===== src/rtl/adc_calib_pkg.sv =====
// ---------------------------------------------------------------------------
// adc_calib_pkg
//   Shared definitions for the ADC input-delay tap calibration block:
//   FSM state encoding, tap/eye widths, default parameter values and the
//   helper that places the final tap in the centre of the passing window.
// ---------------------------------------------------------------------------
package adc_calib_pkg;

    // Delay-line geometry
    localparam int TAP_W   = 5;
    localparam int TAP_MAX = 31;
    localparam int EYE_W   = 6;          // holds 0..32

    // Internal cycle counter width (settle / check / timeout)
    localparam int CNT_W   = 16;

    // Parameter defaults for adc_tap_calib
    localparam logic [15:0] PATTERN_DEF     = 16'hA55A;
    localparam int          SETTLE_CYC_DEF  = 8;
    localparam int          SAMPLE_CNT_DEF  = 16;
    localparam int          MIN_EYE_DEF     = 4;
    localparam int          TIMEOUT_CYC_DEF = 255;

    typedef logic [TAP_W-1:0] tap_t;
    typedef logic [EYE_W-1:0] eye_t;

    typedef enum logic [2:0] {
        ST_IDLE,
        ST_SET,
        ST_SETTLE,
        ST_CHECK,
        ST_NEXT,
        ST_FINISH
    } cal_state_t;

    // Centre of a window: start + floor(len/2), saturated at the last tap.
    function automatic tap_t eye_center(input tap_t start, input eye_t len);
        logic [EYE_W:0] sum;
        sum = {2'b00, start} + {1'b0, len >> 1};
        if (sum > (EYE_W+1)'(TAP_MAX))
            return tap_t'(TAP_MAX);
        return sum[TAP_W-1:0];
    endfunction

endpackage : adc_calib_pkg


===== src/rtl/adc_eye_tracker.sv =====
// ---------------------------------------------------------------------------
// adc_eye_tracker
//   Tracks the longest run of consecutive passing taps during a sweep.
//   Results arrive in tap order (0, 1, 2, ...), one per 'valid' pulse, so
//   the tracker keeps its own tap index rather than taking one as input.
//
//   Ports
//     clk        : clock, rising edge
//     rst        : asynchronous active-high reset
//     valid      : one result for the next tap is presented this cycle
//     pass       : that tap passed (qualified by valid)
//     clear      : synchronous clear before a new sweep
//     close      : end of sweep; an open run is folded into the best
//     best_start : first tap of the best window
//     best_len   : width of the best window, in taps (0..32)
//
//   While 'close' is high the outputs already reflect the closed run, so
//   the caller can latch the final answer in that same cycle.
// ---------------------------------------------------------------------------
module adc_eye_tracker
    import adc_calib_pkg::*;
(
    input  logic clk,
    input  logic rst,
    input  logic valid,
    input  logic pass,
    input  logic clear,
    input  logic close,
    output tap_t best_start,
    output eye_t best_len
);

    tap_t idx;
    tap_t run_start;
    eye_t run_len;
    tap_t best_start_q;
    eye_t best_len_q;
    logic run_wins;

    // Strictly longer only: on a tie the earlier window stays the best.
    assign run_wins   = (run_len > best_len_q);

    assign best_start = (close && run_wins) ? run_start : best_start_q;
    assign best_len   = (close && run_wins) ? run_len   : best_len_q;

    always_ff @(posedge clk or posedge rst) begin
        if (rst) begin
            idx          <= '0;
            run_start    <= '0;
            run_len      <= '0;
            best_start_q <= '0;
            best_len_q   <= '0;
        end else if (clear) begin
            idx          <= '0;
            run_start    <= '0;
            run_len      <= '0;
            best_start_q <= '0;
            best_len_q   <= '0;
        end else if (valid) begin
            idx <= idx + 1'b1;
            if (pass) begin
                if (run_len == '0)
                    run_start <= idx;
                run_len <= run_len + 1'b1;
            end else begin
                if (run_wins) begin
                    best_start_q <= run_start;
                    best_len_q   <= run_len;
                end
                run_len <= '0;
            end
        end else if (close) begin
            // A run reaching the last tap never saw a failing tap to end it.
            if (run_wins) begin
                best_start_q <= run_start;
                best_len_q   <= run_len;
            end
            run_len <= '0;
        end
    end

endmodule : adc_eye_tracker


===== src/rtl/adc_tap_calib.sv =====
// ---------------------------------------------------------------------------
// adc_tap_calib
//   Sweeps a shared input-delay tap across all 32 settings, checks the four
//   deserialised ADC channels against a training word at each tap, finds
//   the widest passing window and parks the delay line in its centre.
//
//   Per tap: SET (1 cycle) -> SETTLE (>= SETTLE_CYC cycles, until the tap
//   readback matches) -> CHECK (exactly SAMPLE_CNT cycles) -> NEXT (1).
//   After tap 31, FINISH (1 cycle) decides DONE or FAIL.
//
//   Ports
//     CLK_DIV_IN       : only clock, rising edge
//     IO_RESET         : asynchronous active-high reset
//     START            : one-cycle calibration request (accepted in IDLE)
//     CH1..CH4_DATA    : deserialised 16-bit ADC words
//     IN_DELAY_TAP_OUT : tap value read back from the delay lines
//     IN_DELAY_TAP_IN  : commanded tap, common to all channels
//     BUSY             : sweep in progress
//     DONE / FAIL      : sticky result levels, cleared by the next START
//     EYE_WIDTH        : width of the best passing window (0..32)
// ---------------------------------------------------------------------------
module adc_tap_calib
    import adc_calib_pkg::*;
#(
    parameter logic [15:0] PATTERN     = PATTERN_DEF,
    parameter int          SETTLE_CYC  = SETTLE_CYC_DEF,
    parameter int          SAMPLE_CNT  = SAMPLE_CNT_DEF,
    parameter int          MIN_EYE     = MIN_EYE_DEF,
    parameter int          TIMEOUT_CYC = TIMEOUT_CYC_DEF
) (
    input  logic             CLK_DIV_IN,
    input  logic             IO_RESET,
    input  logic             START,
    input  logic [15:0]      CH1_DATA,
    input  logic [15:0]      CH2_DATA,
    input  logic [15:0]      CH3_DATA,
    input  logic [15:0]      CH4_DATA,
    input  logic [TAP_W-1:0] IN_DELAY_TAP_OUT,
    output logic [TAP_W-1:0] IN_DELAY_TAP_IN,
    output logic             BUSY,
    output logic             DONE,
    output logic             FAIL,
    output logic [EYE_W-1:0] EYE_WIDTH
);

    localparam logic [CNT_W-1:0] SETTLE_LAST  = CNT_W'(SETTLE_CYC - 1);
    localparam logic [CNT_W-1:0] SAMPLE_LAST  = CNT_W'(SAMPLE_CNT - 1);
    localparam logic [CNT_W-1:0] TIMEOUT_LAST = CNT_W'(TIMEOUT_CYC - 1);

    cal_state_t       state;
    tap_t             tap;
    logic [CNT_W-1:0] cnt;
    logic             tap_pass;

    logic             words_ok;
    logic             readback_ok;

    logic             trk_valid;
    logic             trk_clear;
    logic             trk_close;
    tap_t             best_start;
    eye_t             best_len;

    assign words_ok    = (CH1_DATA == PATTERN) && (CH2_DATA == PATTERN) &&
                         (CH3_DATA == PATTERN) && (CH4_DATA == PATTERN);
    assign readback_ok = (IN_DELAY_TAP_OUT == tap);

    assign trk_valid   = (state == ST_NEXT);
    assign trk_clear   = (state == ST_IDLE) && START;
    assign trk_close   = (state == ST_FINISH);

    adc_eye_tracker u_tracker (
        .clk        (CLK_DIV_IN),
        .rst        (IO_RESET),
        .valid      (trk_valid),
        .pass       (tap_pass),
        .clear      (trk_clear),
        .close      (trk_close),
        .best_start (best_start),
        .best_len   (best_len)
    );

    // NOTE: every register here, outputs included, is cleared by the async
    // reset, and all state updates use non-blocking assignments so that
    // every branch reads the pre-edge values of the other registers.
    always_ff @(posedge CLK_DIV_IN or posedge IO_RESET) begin
        if (IO_RESET) begin
            state           <= ST_IDLE;
            tap             <= '0;
            cnt             <= '0;
            tap_pass        <= 1'b0;
            IN_DELAY_TAP_IN <= '0;
            BUSY            <= 1'b0;
            DONE            <= 1'b0;
            FAIL            <= 1'b0;
            EYE_WIDTH       <= '0;
        end else begin
            case (state)
                ST_IDLE: begin
                    if (START) begin
                        DONE            <= 1'b0;
                        FAIL            <= 1'b0;
                        EYE_WIDTH       <= '0;
                        tap             <= '0;
                        IN_DELAY_TAP_IN <= '0;
                        BUSY            <= 1'b1;
                        state           <= ST_SET;
                    end
                end

                ST_SET: begin
                    cnt   <= '0;
                    state <= ST_SETTLE;
                end

                ST_SETTLE: begin
                    // A matching readback on the final allowed cycle still
                    // counts, so it is tested before the timeout.
                    if ((cnt >= SETTLE_LAST) && readback_ok) begin
                        cnt      <= '0;
                        tap_pass <= 1'b1;
                        state    <= ST_CHECK;
                    end else if (cnt == TIMEOUT_LAST) begin
                        FAIL            <= 1'b1;
                        IN_DELAY_TAP_IN <= '0;
                        BUSY            <= 1'b0;
                        state           <= ST_IDLE;
                    end else begin
                        cnt <= cnt + 1'b1;
                    end
                end

                ST_CHECK: begin
                    // Runs the full window even after a miss.
                    tap_pass <= tap_pass & words_ok;
                    if (cnt == SAMPLE_LAST)
                        state <= ST_NEXT;
                    else
                        cnt <= cnt + 1'b1;
                end

                ST_NEXT: begin
                    if (tap == tap_t'(TAP_MAX)) begin
                        state <= ST_FINISH;
                    end else begin
                        tap             <= tap + 1'b1;
                        IN_DELAY_TAP_IN <= tap + 1'b1;
                        state           <= ST_SET;
                    end
                end

                ST_FINISH: begin
                    EYE_WIDTH <= best_len;
                    if (best_len >= EYE_W'(MIN_EYE)) begin
                        IN_DELAY_TAP_IN <= eye_center(best_start, best_len);
                        DONE            <= 1'b1;
                    end else begin
                        IN_DELAY_TAP_IN <= '0;
                        FAIL            <= 1'b1;
                    end
                    BUSY  <= 1'b0;
                    state <= ST_IDLE;
                end

                default: begin
                    state <= ST_IDLE;
                    BUSY  <= 1'b0;
                end
            endcase
        end
    end

    // DONE and FAIL are two outcomes of one sweep and never coexist.
    a_done_fail_excl: assert property (
        @(posedge CLK_DIV_IN) disable iff (IO_RESET) !(DONE && FAIL)
    );

endmodule : adc_tap_calib


===== config.mk =====
export PLATFORM = ihp-sg13g2
export DESIGN_NAME = adc_tap_calib
export DESIGN_NICKNAME = d
export VERILOG_FILES = /design/src/rtl/adc_calib_pkg.sv /design/src/rtl/adc_eye_tracker.sv /design/src/rtl/adc_tap_calib.sv
export SDC_FILE = /design/constraint.sdc
export NUM_CORES = 1
export LEC_CHECK = 0
export BUFFER_PORTS_ARGS = -buffer_cell sg13g2_buf_2
export CORE_MARGIN = 20
export CORE_UTILIZATION = 61
export DETAILED_ROUTE_END_ITERATION = 16
export GPL_TIMING_DRIVEN = 0
export PLACE_DENSITY = 0.95
export SYNTH_ARGS = -nofsm -noshare
export SYNTH_HDL_FRONTEND = slang
export SYNTH_SLANG_ARGS = --single-unit

===== constraint.sdc =====
create_clock -name CLK_DIV_IN -period 4 [get_ports CLK_DIV_IN]
set_clock_uncertainty 0.2 [all_clocks]
set_input_delay 0.6 -clock CLK_DIV_IN [delete_from_list [all_inputs] [get_ports CLK_DIV_IN]]
set_output_delay 0.6 -clock CLK_DIV_IN [all_outputs]
set_load 0.01 [all_outputs]

==> out/qor.csv, run 1 <==
metric,value,unit
status,"complete, but fails checks",
failing checks,max-fanout violations,
"slowest stage delay, CP",250,ps
routed length per placed instance,27.0,microns
Final Hold Viols,0,
power per standard cell area,151,nW/um^2
H-tree levels,4,
simple-gate share of the synthesized area,0.266,
RePlAce Congestion,0.660,
CP Cell Sequence,buf_2 -> buf_1 -> inv_1 -> nand2_1 -> a21oi_2 -> nor2_2 -> buf_8 -> buf_1 -> a21oi_2 -> xnor2_1 -> nor2_1,
final worst path period share,0.505,
post-synthesis sequential area ratio,0.418,
DIE AREA,23300,sq um
share of layout cells above drive strength 1,0.250,
combinational family with the most area after synthesis,simple AND/OR/NAND/NOR gates,
max-cap violation count,0,
DR iter-0 viols,320,
min cycle time layout,2020,ps
cell taking the most area after synthesis,dfrbpq_1,
initial antenna violation count,0,
Multi-input gate area,3940,sq um
crit path capture,cnt[12],
reg2reg path depth,11,
via/cell ratio,6.52,
Clock Tree Buf Depth,2,
Setup CP Type,reg -> reg,
post-route Metal2 wirelength,8550,microns
clock power share,0.370,
XOR/XNOR Fraction of Synth Area,0.0695,
Worst-path clk slew,30,ps
"Hold-fix buffers, CTS",0,
Setup crit end kind,flop,
combinational power share,0.031,
Crit path max-delay family,buffers and inverters,
CP Data Required Time,4010,ps
R2R setup slack,1980,ps
LEAKAGE,270,nW
max_slew headroom,0.865,
Global Route Metal4 Usage,0.00294,
mux share of post-synthesis cell area,0.0235,
Ports,86,
ys flop type,dfrbpq_1,
"commonest cells after routing, fill and taps aside","96 x buf_2, 66 x dfrbpq_1, 49 x o21ai_1, 41 x buf_1, 39 x inv_1",
wire length on Metal3,7930,microns
vias,4233,
post-route DRC violation count,0,
DP Cell Count,618,
Int Pwr,1.17,mW
synth warn,1,
worst-margin pin slew,339,ps
FF+latch area,3230,sq um
worst hold slack,92.8,ps
Filler cells,506,
Post-DRT Antenna Nets,0,
pin count of the biggest net entering global routing,17,
Post-CTS Setup Inserts,0,
switching share of power,0.159,
total CTS buffers,17,
critical path depth,11,
"Most Used Layer, Global Route",Metal2,
Sink Count,66,
Mean Syn Cell Area,15.4,sq um
area of the core,12300,sq um
DPL Wire Length,13700,microns
TritonRoute pass-1 iters,5,
sequential power share,0.599,
Synth area leaders,"dfrbpq_1 42%, o21ai_1 5.8%, xnor2_1 4.7%",
mapped cell area,7730,sq um
VDD IR max,1830,uV
Netlist cell types,39,
fin cells,649,
crit-path max FO,8,
first-pass GRT wire length,28000,microns
Peak Freq,495,MHz
RSZ-0062 raised after global routing,false,
"FF+latch count, synth",66,
Worst-Skew Late Latency,330,ps
vias in the first global route,4204,
max-fanout violation count,1,
n_taps,0,
post-synthesis compound-gate area fraction,0.151,
final WL,17500,microns
diode count,0,
Placement Cell Area,8720,sq um
RR Endpoint,cnt[12],
Metal4 WL post-DR,990,microns
fin area,9190,sq um
die width,153,microns
Slowest cell on crit path,buf_1,
Setup TNS,0,ps
NetSw,221,uW
row count,29,
Starting Density,0.628,
critical path launch point,state[0],
All-Layer GR Usage,0.104,
Finish-stage setup viols,0,
worst path bufs/invs,5,
worst path arrival time,2030,ps
"Core Util, Final",0.746,
grt Metal3 use,0.166,
remaining global-route overflow,0,
count of pins over their slew limit,0,
syn nets,575,
Post-CTS Resized,0,
Startpoint Class,flop,
reg2reg start,state[0],
Root Driver,buf_4,
# port buffers,85,
final layout net count,709,
"most common cell after layout, fill and taps aside",buf_2,
worst min-delay path class,reg -> reg,
CTS tree,built,
Die Y,153,microns
area delta synth->final,18.8,%
Metal2 Use GR,0.259,
Synth Instances,503,
Yosys top cell area share,0.418,
==> cell type report <==
type	instances	area share
plain buffers	34	0.0448
clock buffers	17	0.0427
clock inverters	14	0.00830
inverters	26	0.0156
multi-input cells	377	0.429
flip-flops and latches	66	0.352
repair buffers	115	0.108
==> synth_stat cells, types with 4 or more instances <==
cell type and count:
a22oi_1 5, and4_1 4, nor2_2 8, a21oi_2 16
and2_1 16, dfrbpq_1 66, nor4_1 12, nor2_1 38
a21oi_1 26, a221oi_1 6, a21o_1 9, nand3_1 32
nand3b_1 4, inv_1 25, nand2b_1 20, buf_4 8
nand4_1 14, xnor2_1 25, nor2b_1 8, o21ai_1 49
or2_1 7, nor3_1 5, nand2_1 34, buf_1 11
buf_2 11, mux2_1 10, xor2_1 12
==> metrics by stage <==
stage / setup WS (ps) / total power [mW]
6_report: 1980 / 1.39
3_3_place_gp: 1400 / 0.878
3_5_place_dp: 1850 / 0.881
5_1_grt: 1870 / 1.42
2_1_floorplan: 1840 / 0.852
4_1_cts: 2020 / 1.39
==> worst min path at each step <==
| stage | start | end | slack (ps) | depth (start not counted) |
|---|---|---|---|---|
| after detailed placement | EYE_WIDTH[1] | EYE_WIDTH[1] | 90 | 2 |
| after global placement | EYE_WIDTH[2] | EYE_WIDTH[2] | 80 | 2 |
| after CTS | EYE_WIDTH[1] | EYE_WIDTH[1] | 100 | 2 |
| final | EYE_WIDTH[0] | EYE_WIDTH[0] | 90 | 2 |
| after global routing | FAIL | FAIL | 110 | 2 |
| after floorplan | u_tracker.idx[4] | u_tracker.idx[4] | 70 | 1 |
==> layer usage <==
| layer | part of all wire | vias up |
|---|---|---|
| Metal3 | 0.45 | 186 |
| Metal2 | 0.49 | 1967 |
| Metal1 | - | 2071 |
| Metal5 | 0.0035 | - |
| Metal4 | 0.056 | 9 |
==> sequential cells by signal, indices dropped and copies added (netlist names), 6 cells and up <==
name	cells
cnt	16
EYE_WIDTH	6
u_tracker.best_len_q	6
u_tracker.run_len	6
==> power by group through the flow <==
stage	clock, mW	sequential [mW]	combinational [mW]
3_5_place_dp	0	0.839	0.0421
6_report	0.513	0.831	0.0425
5_1_grt	0.546	0.830	0.0456
3_3_place_gp	0	0.841	0.0371
4_1_cts	0.516	0.831	0.0422
2_1_floorplan	0	0.840	0.0120
==> kinds of logic after synthesis <==
| group | Yosys count |
|---|---|
| AOI/OAI and AO/OA | 111 |
| and+or+nand+nor | 219 |
| buffers and inverters | 60 |
| xor gates and xnor gates | 37 |
| DFF | 66 |
| muxes | 10 |
==> worst reg2reg max path, delay by kind of cell (launching register included) <==
family | cells | stage delay (ps)
XOR/XNOR | 1 | 110
flip-flops | 1 | 190
AND/OR/NAND/NOR | 3 | 360
buffers and inverters | 5 | 850
AO/OA/AOI/OAI | 2 | 190
No activity file was read; power rests on OpenSTA's default activity.
==> run 2: changes to the inputs <==
- CORE_UTILIZATION: 61 -> 57
- PLACE_DENSITY: 0.95 -> 0.94
- clock period: 4 -> 2.1 ns (I/O delays scaled with it)
==> run 2 against run 1 <==
The run still ends with max-fanout violations unresolved. Sequential share of layout area is 0.15 points lower. First-iteration DRC count is 4.1% higher. Final cell count is 0.31% higher. Critical path depth stayed put. Sequential power is 90% higher. Largest cell class unchanged. Wire length is 0.37% higher. Fmax is 3.7% higher. Die area is 5.2% higher. Setup slack worse by 1800 ps. Count of clock-buffer cells in the layout stayed put. Total power is 89% higher.
==> out/qor.csv, run 2 (synthesized netlist as in run 1, its figures left out) <==
metric,value,unit,change
status,"complete, but fails checks",,
failing checks,max-fanout violations,,
Root Driver,buf_4,,
area delta synth->final,19.3,%,
worst-margin pin slew,316,ps,-23.9 ps
worst path arrival time,1960,ps,-70 ps
Setup CP Type,reg -> reg,,
# port buffers,85,,unchanged
CP Cell Sequence,buf_2 -> buf_1 -> inv_1 -> nand2_1 -> a21oi_2 -> nor2_2 -> buf_8 -> buf_1 -> a21oi_2 -> xnor2_1 -> nor2_1,,
RR Endpoint,cnt[12],,
FF+latch area,3230,sq um,unchanged
final layout net count,711,,+0.28%
area of the core,13200,sq um,+7.0%
Worst Hold Depth,4,,+2
RSZ-0062 raised after global routing,false,,
hold path endpoint,tap_pass,,
DIE AREA,24500,sq um,+5.2%
H-tree levels,4,,unchanged
via/cell ratio,6.64,,+1.8%
CTS tree,built,,
Setup TNS,0,ps,unchanged
die width,156,microns,+2.5%
max-fanout violation count,1,,unchanged
RePlAce Congestion,0.657,,-0.39%
"commonest cells after routing, fill and taps aside","97 x buf_2, 66 x dfrbpq_1, 49 x o21ai_1, 40 x buf_1, 39 x inv_1",,
crit-path max FO,8,,unchanged
Post-CTS Setup Inserts,0,,unchanged
routed length per placed instance,27.0,microns,about the same
worst min-delay path class,in -> reg,,
share of layout cells above drive strength 1,0.252,,+0.00231
Post-DRT Antenna Nets,0,,unchanged
diode count,0,,unchanged
final WL,17600,microns,+0.37%
Clock Tree Buf Depth,2,,unchanged
vias in the first global route,4281,,+1.8%
Worst-path clk slew,30,ps,about the same
Ports,86,,unchanged
n_taps,0,,unchanged
TritonRoute pass-1 iters,5,,unchanged
final worst path period share,0.928,,+0.423
reg2reg path depth,11,,unchanged
Hold Startpoint,CH3_DATA[5],,
Startpoint Class,flop,,
row count,30,,+3.4%
worst path bufs/invs,5,,unchanged
Starting Density,0.587,,-0.0410
max reg flops,16,,unchanged
Top reg by flops,cnt,,
Sink Count,66,,unchanged
remaining global-route overflow,0,,unchanged
min cycle time layout,1950,ps,-71.2 ps
Peak Freq,513,MHz,+3.7%
Setup crit end kind,flop,,
initial antenna violation count,0,,unchanged
vias,4323,,+2.1%
post-route DRC violation count,0,,unchanged
Final Hold Viols,0,,unchanged
LEAKAGE,316,nW,+17%
CP Data Required Time,2110,ps,-1900 ps
max_slew headroom,0.874,,+0.00952
Finish-stage setup viols,0,,unchanged
VDD IR max,2660,uV,+45%
Crit path max-delay family,buffers and inverters,,
Slowest cell on crit path,buf_1,,
DR iter-0 viols,333,,+4.1%
reg2reg start,state[0],,
Worst-Skew Late Latency,340,ps,about the same
R2R setup slack,150,ps,-1830 ps
Post-Place Setup Slack,114,ps,-1730 ps
All-Layer GR Usage,0.102,,-0.00245
Filler cells,606,,+20%
DPL Wire Length,13700,microns,+0.33%
pin count of the biggest net entering global routing,17,,unchanged
Final WS setup,152,ps,-1830 ps
power per standard cell area,285,nW/um^2,+89%
Die Y,156,microns,+2.5%
"slowest stage delay, CP",240,ps,about the same
max-cap violation count,0,,unchanged
Multi-input gate area,3940,sq um,about the same
"most common cell after layout, fill and taps aside",buf_2,,
first-pass GRT wire length,28100,microns,+0.36%
count of pins over their slew limit,0,,unchanged
total CTS buffers,17,,unchanged
run 2: cell count changes in the layout (fill, tap and decap cells not counted):
cell | before | now
nor2_1 | 38 | 37
nor2_2 | 8 | 9
dlygate4sd3_1 | 0 | 2
buf_1 | 41 | 40
buf_2 | 96 | 97
run 2: routing by layer:
layer / vias up / routed length (microns) / global-route usage
Metal2: 1945 / 8090 / 0.254
Metal1: 2082 / - / -
Metal3: 283 / 7920 / 0.160
Metal5: - / 133 / 0
Metal4: 13 / 1450 / 0.00399
run 2: through the flow:
step,cells,cell area (sq um),util,hold slack [ps],power (mW)
after floorplan,503,7730,-,69.6,1.62
after global placement,588,8500,0.645,79.8,1.67
after detailed placement,618,8720,0.662,85.1,1.68
after CTS,651,9220,0.700,4.74,2.64
after global routing,651,9220,0.700,6.17,2.71
final,651,9220,0.700,20.0,2.62
run 2: worst max-delay path by stage:
stage                  start       to  slack, ps  cells after the start
floorplan           IO_RESET     BUSY        220                      1
detailed placement    cnt[0]  cnt[12]        110                     13
CTS                   cnt[0]  cnt[12]        100                     13
finish              state[0]  cnt[12]        150                     11
global route        state[0]  cnt[12]         10                     11
global placement    IO_RESET   cnt[1]       -200                      2
run 2: final cells by class:
type,instances,share of cell area
Multi-Input combinational cell,377,0.428
Sequential cell,66,0.351
Timing Repair Buffer,117,0.111
Buffer,34,0.0446
Clock buffer,17,0.0425
Inverter,26,0.0155
Clock inverter,14,0.00826
run 2: power breakdown:
| group | internal [mW] | switching [mW] |
|---|---|---|
| clock network | 0.594 | 0.367 |
| logic | 0.0443 | 0.0372 |
| registers | 1.58 | 0 |
run 2: timing repair:
action                                 4_1_cts  5_1_grt
hold buffers                                 2        0
setup endpoints to repair                    0        9
endpoints found under the hold margin        1        0
gates resized for setup                      0        2
run 2: tightest hold or removal path: cells and delay by family:
kind | cells | cell delay, ps
AND/OR/NAND/NOR | 2 | 100
AO/OA/AOI/OAI | 1 | 50
buffers and inverters | 1 | 50
==> run 3: changes to the inputs <==
--- a/config.mk
+++ b/config.mk
@@ -7,3 +7,3 @@
 export LEC_CHECK = 0
-export BUFFER_PORTS_ARGS = -buffer_cell sg13g2_buf_2
+export BUFFER_PORTS_ARGS = -buffer_cell sg13g2_buf_1
 export CORE_MARGIN = 20
==> constraint.sdc (replaced) <==
create_clock -name CLK_DIV_IN -period 2.1 [get_ports CLK_DIV_IN]
set_clock_uncertainty 0.2 [all_clocks]
set_input_delay 0.42 -clock CLK_DIV_IN [delete_from_list [all_inputs] [get_ports CLK_DIV_IN]]
set_output_delay 0.42 -clock CLK_DIV_IN [all_outputs]
set_load 0.01 [all_outputs]
==> run 3 against run 2 <==
Largest power group unchanged. Worst hold slack better by 71 ps. First-iteration DRC count is 13% higher. Total power is 0.61% lower. Count of clock-buffer cells in the layout stayed put. Via count is 0.16% lower. Sequential cell count stayed put. Setup slack worse by 40 ps. The run still ends with max-fanout violations unresolved. Final area is 2.0% lower.
==> out/qor.csv, run 3 (synthesized netlist as in run 1, its figures left out) <==
metric,value,unit,change
status,"complete, but fails checks",,
failing checks,max-fanout violations,,
Setup crit end kind,flop,,
pin count of the biggest net entering global routing,17,,unchanged
Post-CTS Setup Inserts,0,,unchanged
Filler cells,564,,-6.9%
area delta synth->final,16.9,%,
DPL Wire Length,13700,microns,-0.28%
VDD IR max,3180,uV,+19%
LEAKAGE,331,nW,+4.8%
All-Layer GR Usage,0.0975,,-0.00417
CTS tree,built,,
"most common cell after layout, fill and taps aside",buf_1,,
Finish-stage setup viols,0,,unchanged
Top reg by flops,cnt,,
Metal4 WL post-DR,1320,microns,-8.9%
reg2reg start,state[1],,
fin cells,649,,-0.31%
Clock Tree Buf Depth,2,,unchanged
"Hold-fix buffers, CTS",0,,-2
share of layout cells above drive strength 1,0.122,,-0.130
Setup CP Type,reg -> reg,,
wire length on Metal3,7810,microns,-1.4%
Setup TNS,0,ps,unchanged
routed length per placed instance,26.3,microns,-2.7%
total CTS buffers,17,,unchanged
post-route Metal2 wirelength,7840,microns,-3.1%
final layout net count,709,,-0.28%
Final Hold Viols,0,,unchanged
TritonRoute pass-1 iters,6,,+1
Sink Count,66,,unchanged
worst path arrival time,2000,ps,+40 ps
max_slew headroom,0.862,,-0.0122
Hold Startpoint,EYE_WIDTH[4],,
Root Driver,buf_4,,
Startpoint Class,flop,,
final worst path period share,0.947,,+0.0192
remaining global-route overflow,0,,unchanged
Post-CTS Resized,0,,unchanged
Worst-Skew Late Latency,330,ps,about the same
"commonest cells after routing, fill and taps aside","124 x buf_1, 66 x dfrbpq_1, 49 x o21ai_1, 39 x inv_1, 38 x nor2_1",,
Worst Hold Depth,2,,-2
max-fanout violation count,1,,unchanged
H-tree levels,4,,unchanged
CP Data Required Time,2110,ps,about the same
power per standard cell area,289,nW/um^2,+1.5%
final WL,17100,microns,-3.0%
count of pins over their slew limit,0,,unchanged
area of the core,13200,sq um,unchanged
RePlAce Congestion,0.656,,-0.23%
post-route DRC violation count,0,,unchanged
RR Endpoint,u_tracker.best_len_q[5],,
worst min-delay path class,reg -> reg,,
Die Y,156,microns,unchanged
Starting Density,0.587,,unchanged
DP Cell Count,618,,unchanged
crit-path max FO,8,,unchanged
via/cell ratio,6.65,,+0.15%
min cycle time layout,1990,ps,+40.2 ps
vias,4316,,-0.16%
diode count,0,,unchanged
initial antenna violation count,0,,unchanged
reg2reg path depth,11,,unchanged
vias in the first global route,4238,,-1.0%
DR iter-0 viols,375,,+13%
die width,156,microns,unchanged
Ports,86,,unchanged
RSZ-0062 raised after global routing,false,,
hold path endpoint,EYE_WIDTH[4],,
n_taps,0,,unchanged
R2R setup slack,110,ps,-40 ps
worst-margin pin slew,346,ps,+30.6 ps
Peak Freq,503,MHz,-2.0%
max reg flops,16,,unchanged
DIE AREA,24500,sq um,unchanged
Post-DRT Antenna Nets,0,,unchanged
# port buffers,85,,unchanged
first-pass GRT wire length,27200,microns,-3.0%
Worst-path clk slew,30,ps,about the same
row count,30,,unchanged
max-cap violation count,0,,unchanged
-- run 3: cell types whose count changed in the layout (fill, tap and decap cells not counted) --
cell,before,now
nor2_2,9,8
nor2_1,37,38
dlygate4sd3_1,2,0
buf_2,97,13
buf_1,40,124
-- run 3: worst max-delay path by stage --
stage / start / to / slack [ps] / depth (start not counted)
after floorplan: IO_RESET / BUSY / 120 / 1
after global placement: IO_RESET / tap[1] / -310 / 2
after detailed placement: IN_DELAY_TAP_OUT[2] / cnt[12] / 50 / 10
after CTS: cnt[0] / cnt[12] / 90 / 13
after global routing: u_tracker.run_len[2] / u_tracker.best_len_q[5] / 10 / 11
final: state[1] / u_tracker.best_len_q[5] / 110 / 11
-- run 3: stage by stage --
| stage | instance area [sq um] | utilization | hold slack [ps] | worst slack, ps | power (mW) |
|---|---|---|---|---|---|
| floorplan | 7730 | - | 69.6 | 118 | 1.62 |
| global placement | 8350 | 0.634 | 77.8 | -315 | 1.66 |
| detailed placement | 8560 | 0.650 | 79.5 | 48.6 | 1.66 |
| CTS | 9030 | 0.686 | 87.9 | 88.6 | 2.62 |
| global route | 9040 | 0.686 | 88.6 | 13.5 | 2.68 |
| finish | 9040 | 0.686 | 90.8 | 112 | 2.61 |
-- run 3: final cells by class --
class                           count  area [sq um]  area share
Buffer                             34           412      0.0456
Clock buffer                       17           392      0.0434
Clock inverter                     14          76.2     0.00843
Inverter                           26           143      0.0159
Multi-Input combinational cell    377          3940       0.436
Sequential cell                    66          3230       0.358
Timing Repair Buffer              115           838      0.0928
-- run 3: power by group --
group	internal [mW]	total [mW]	switching, mW
Clock	0.594	0.960	0.367
Sequential	1.58	1.58	0
Combinational	0.0299	0.0659	0.0360
Total	2.21	2.61	0.403
-- run 3: metal layers --
metal	vias to the layer above	share of wire	GRT usage
Metal1	2071	-	-
Metal2	1978	0.46	0.240
Metal3	256	0.46	0.151
Metal4	11	0.077	0.00893
Metal5	-	0.0057	0.00103
-- run 3: critical path: stages (launching register included) --
cell and delay (ps):
dfrbpq_1 180, buf_4 80, buf_1 140, nor2_2 120, nand2_1 110, or2_1 130, buf_1 170, a221oi_1 190
buf_2 150, buf_4 110, buf_1 190, o21ai_1 110
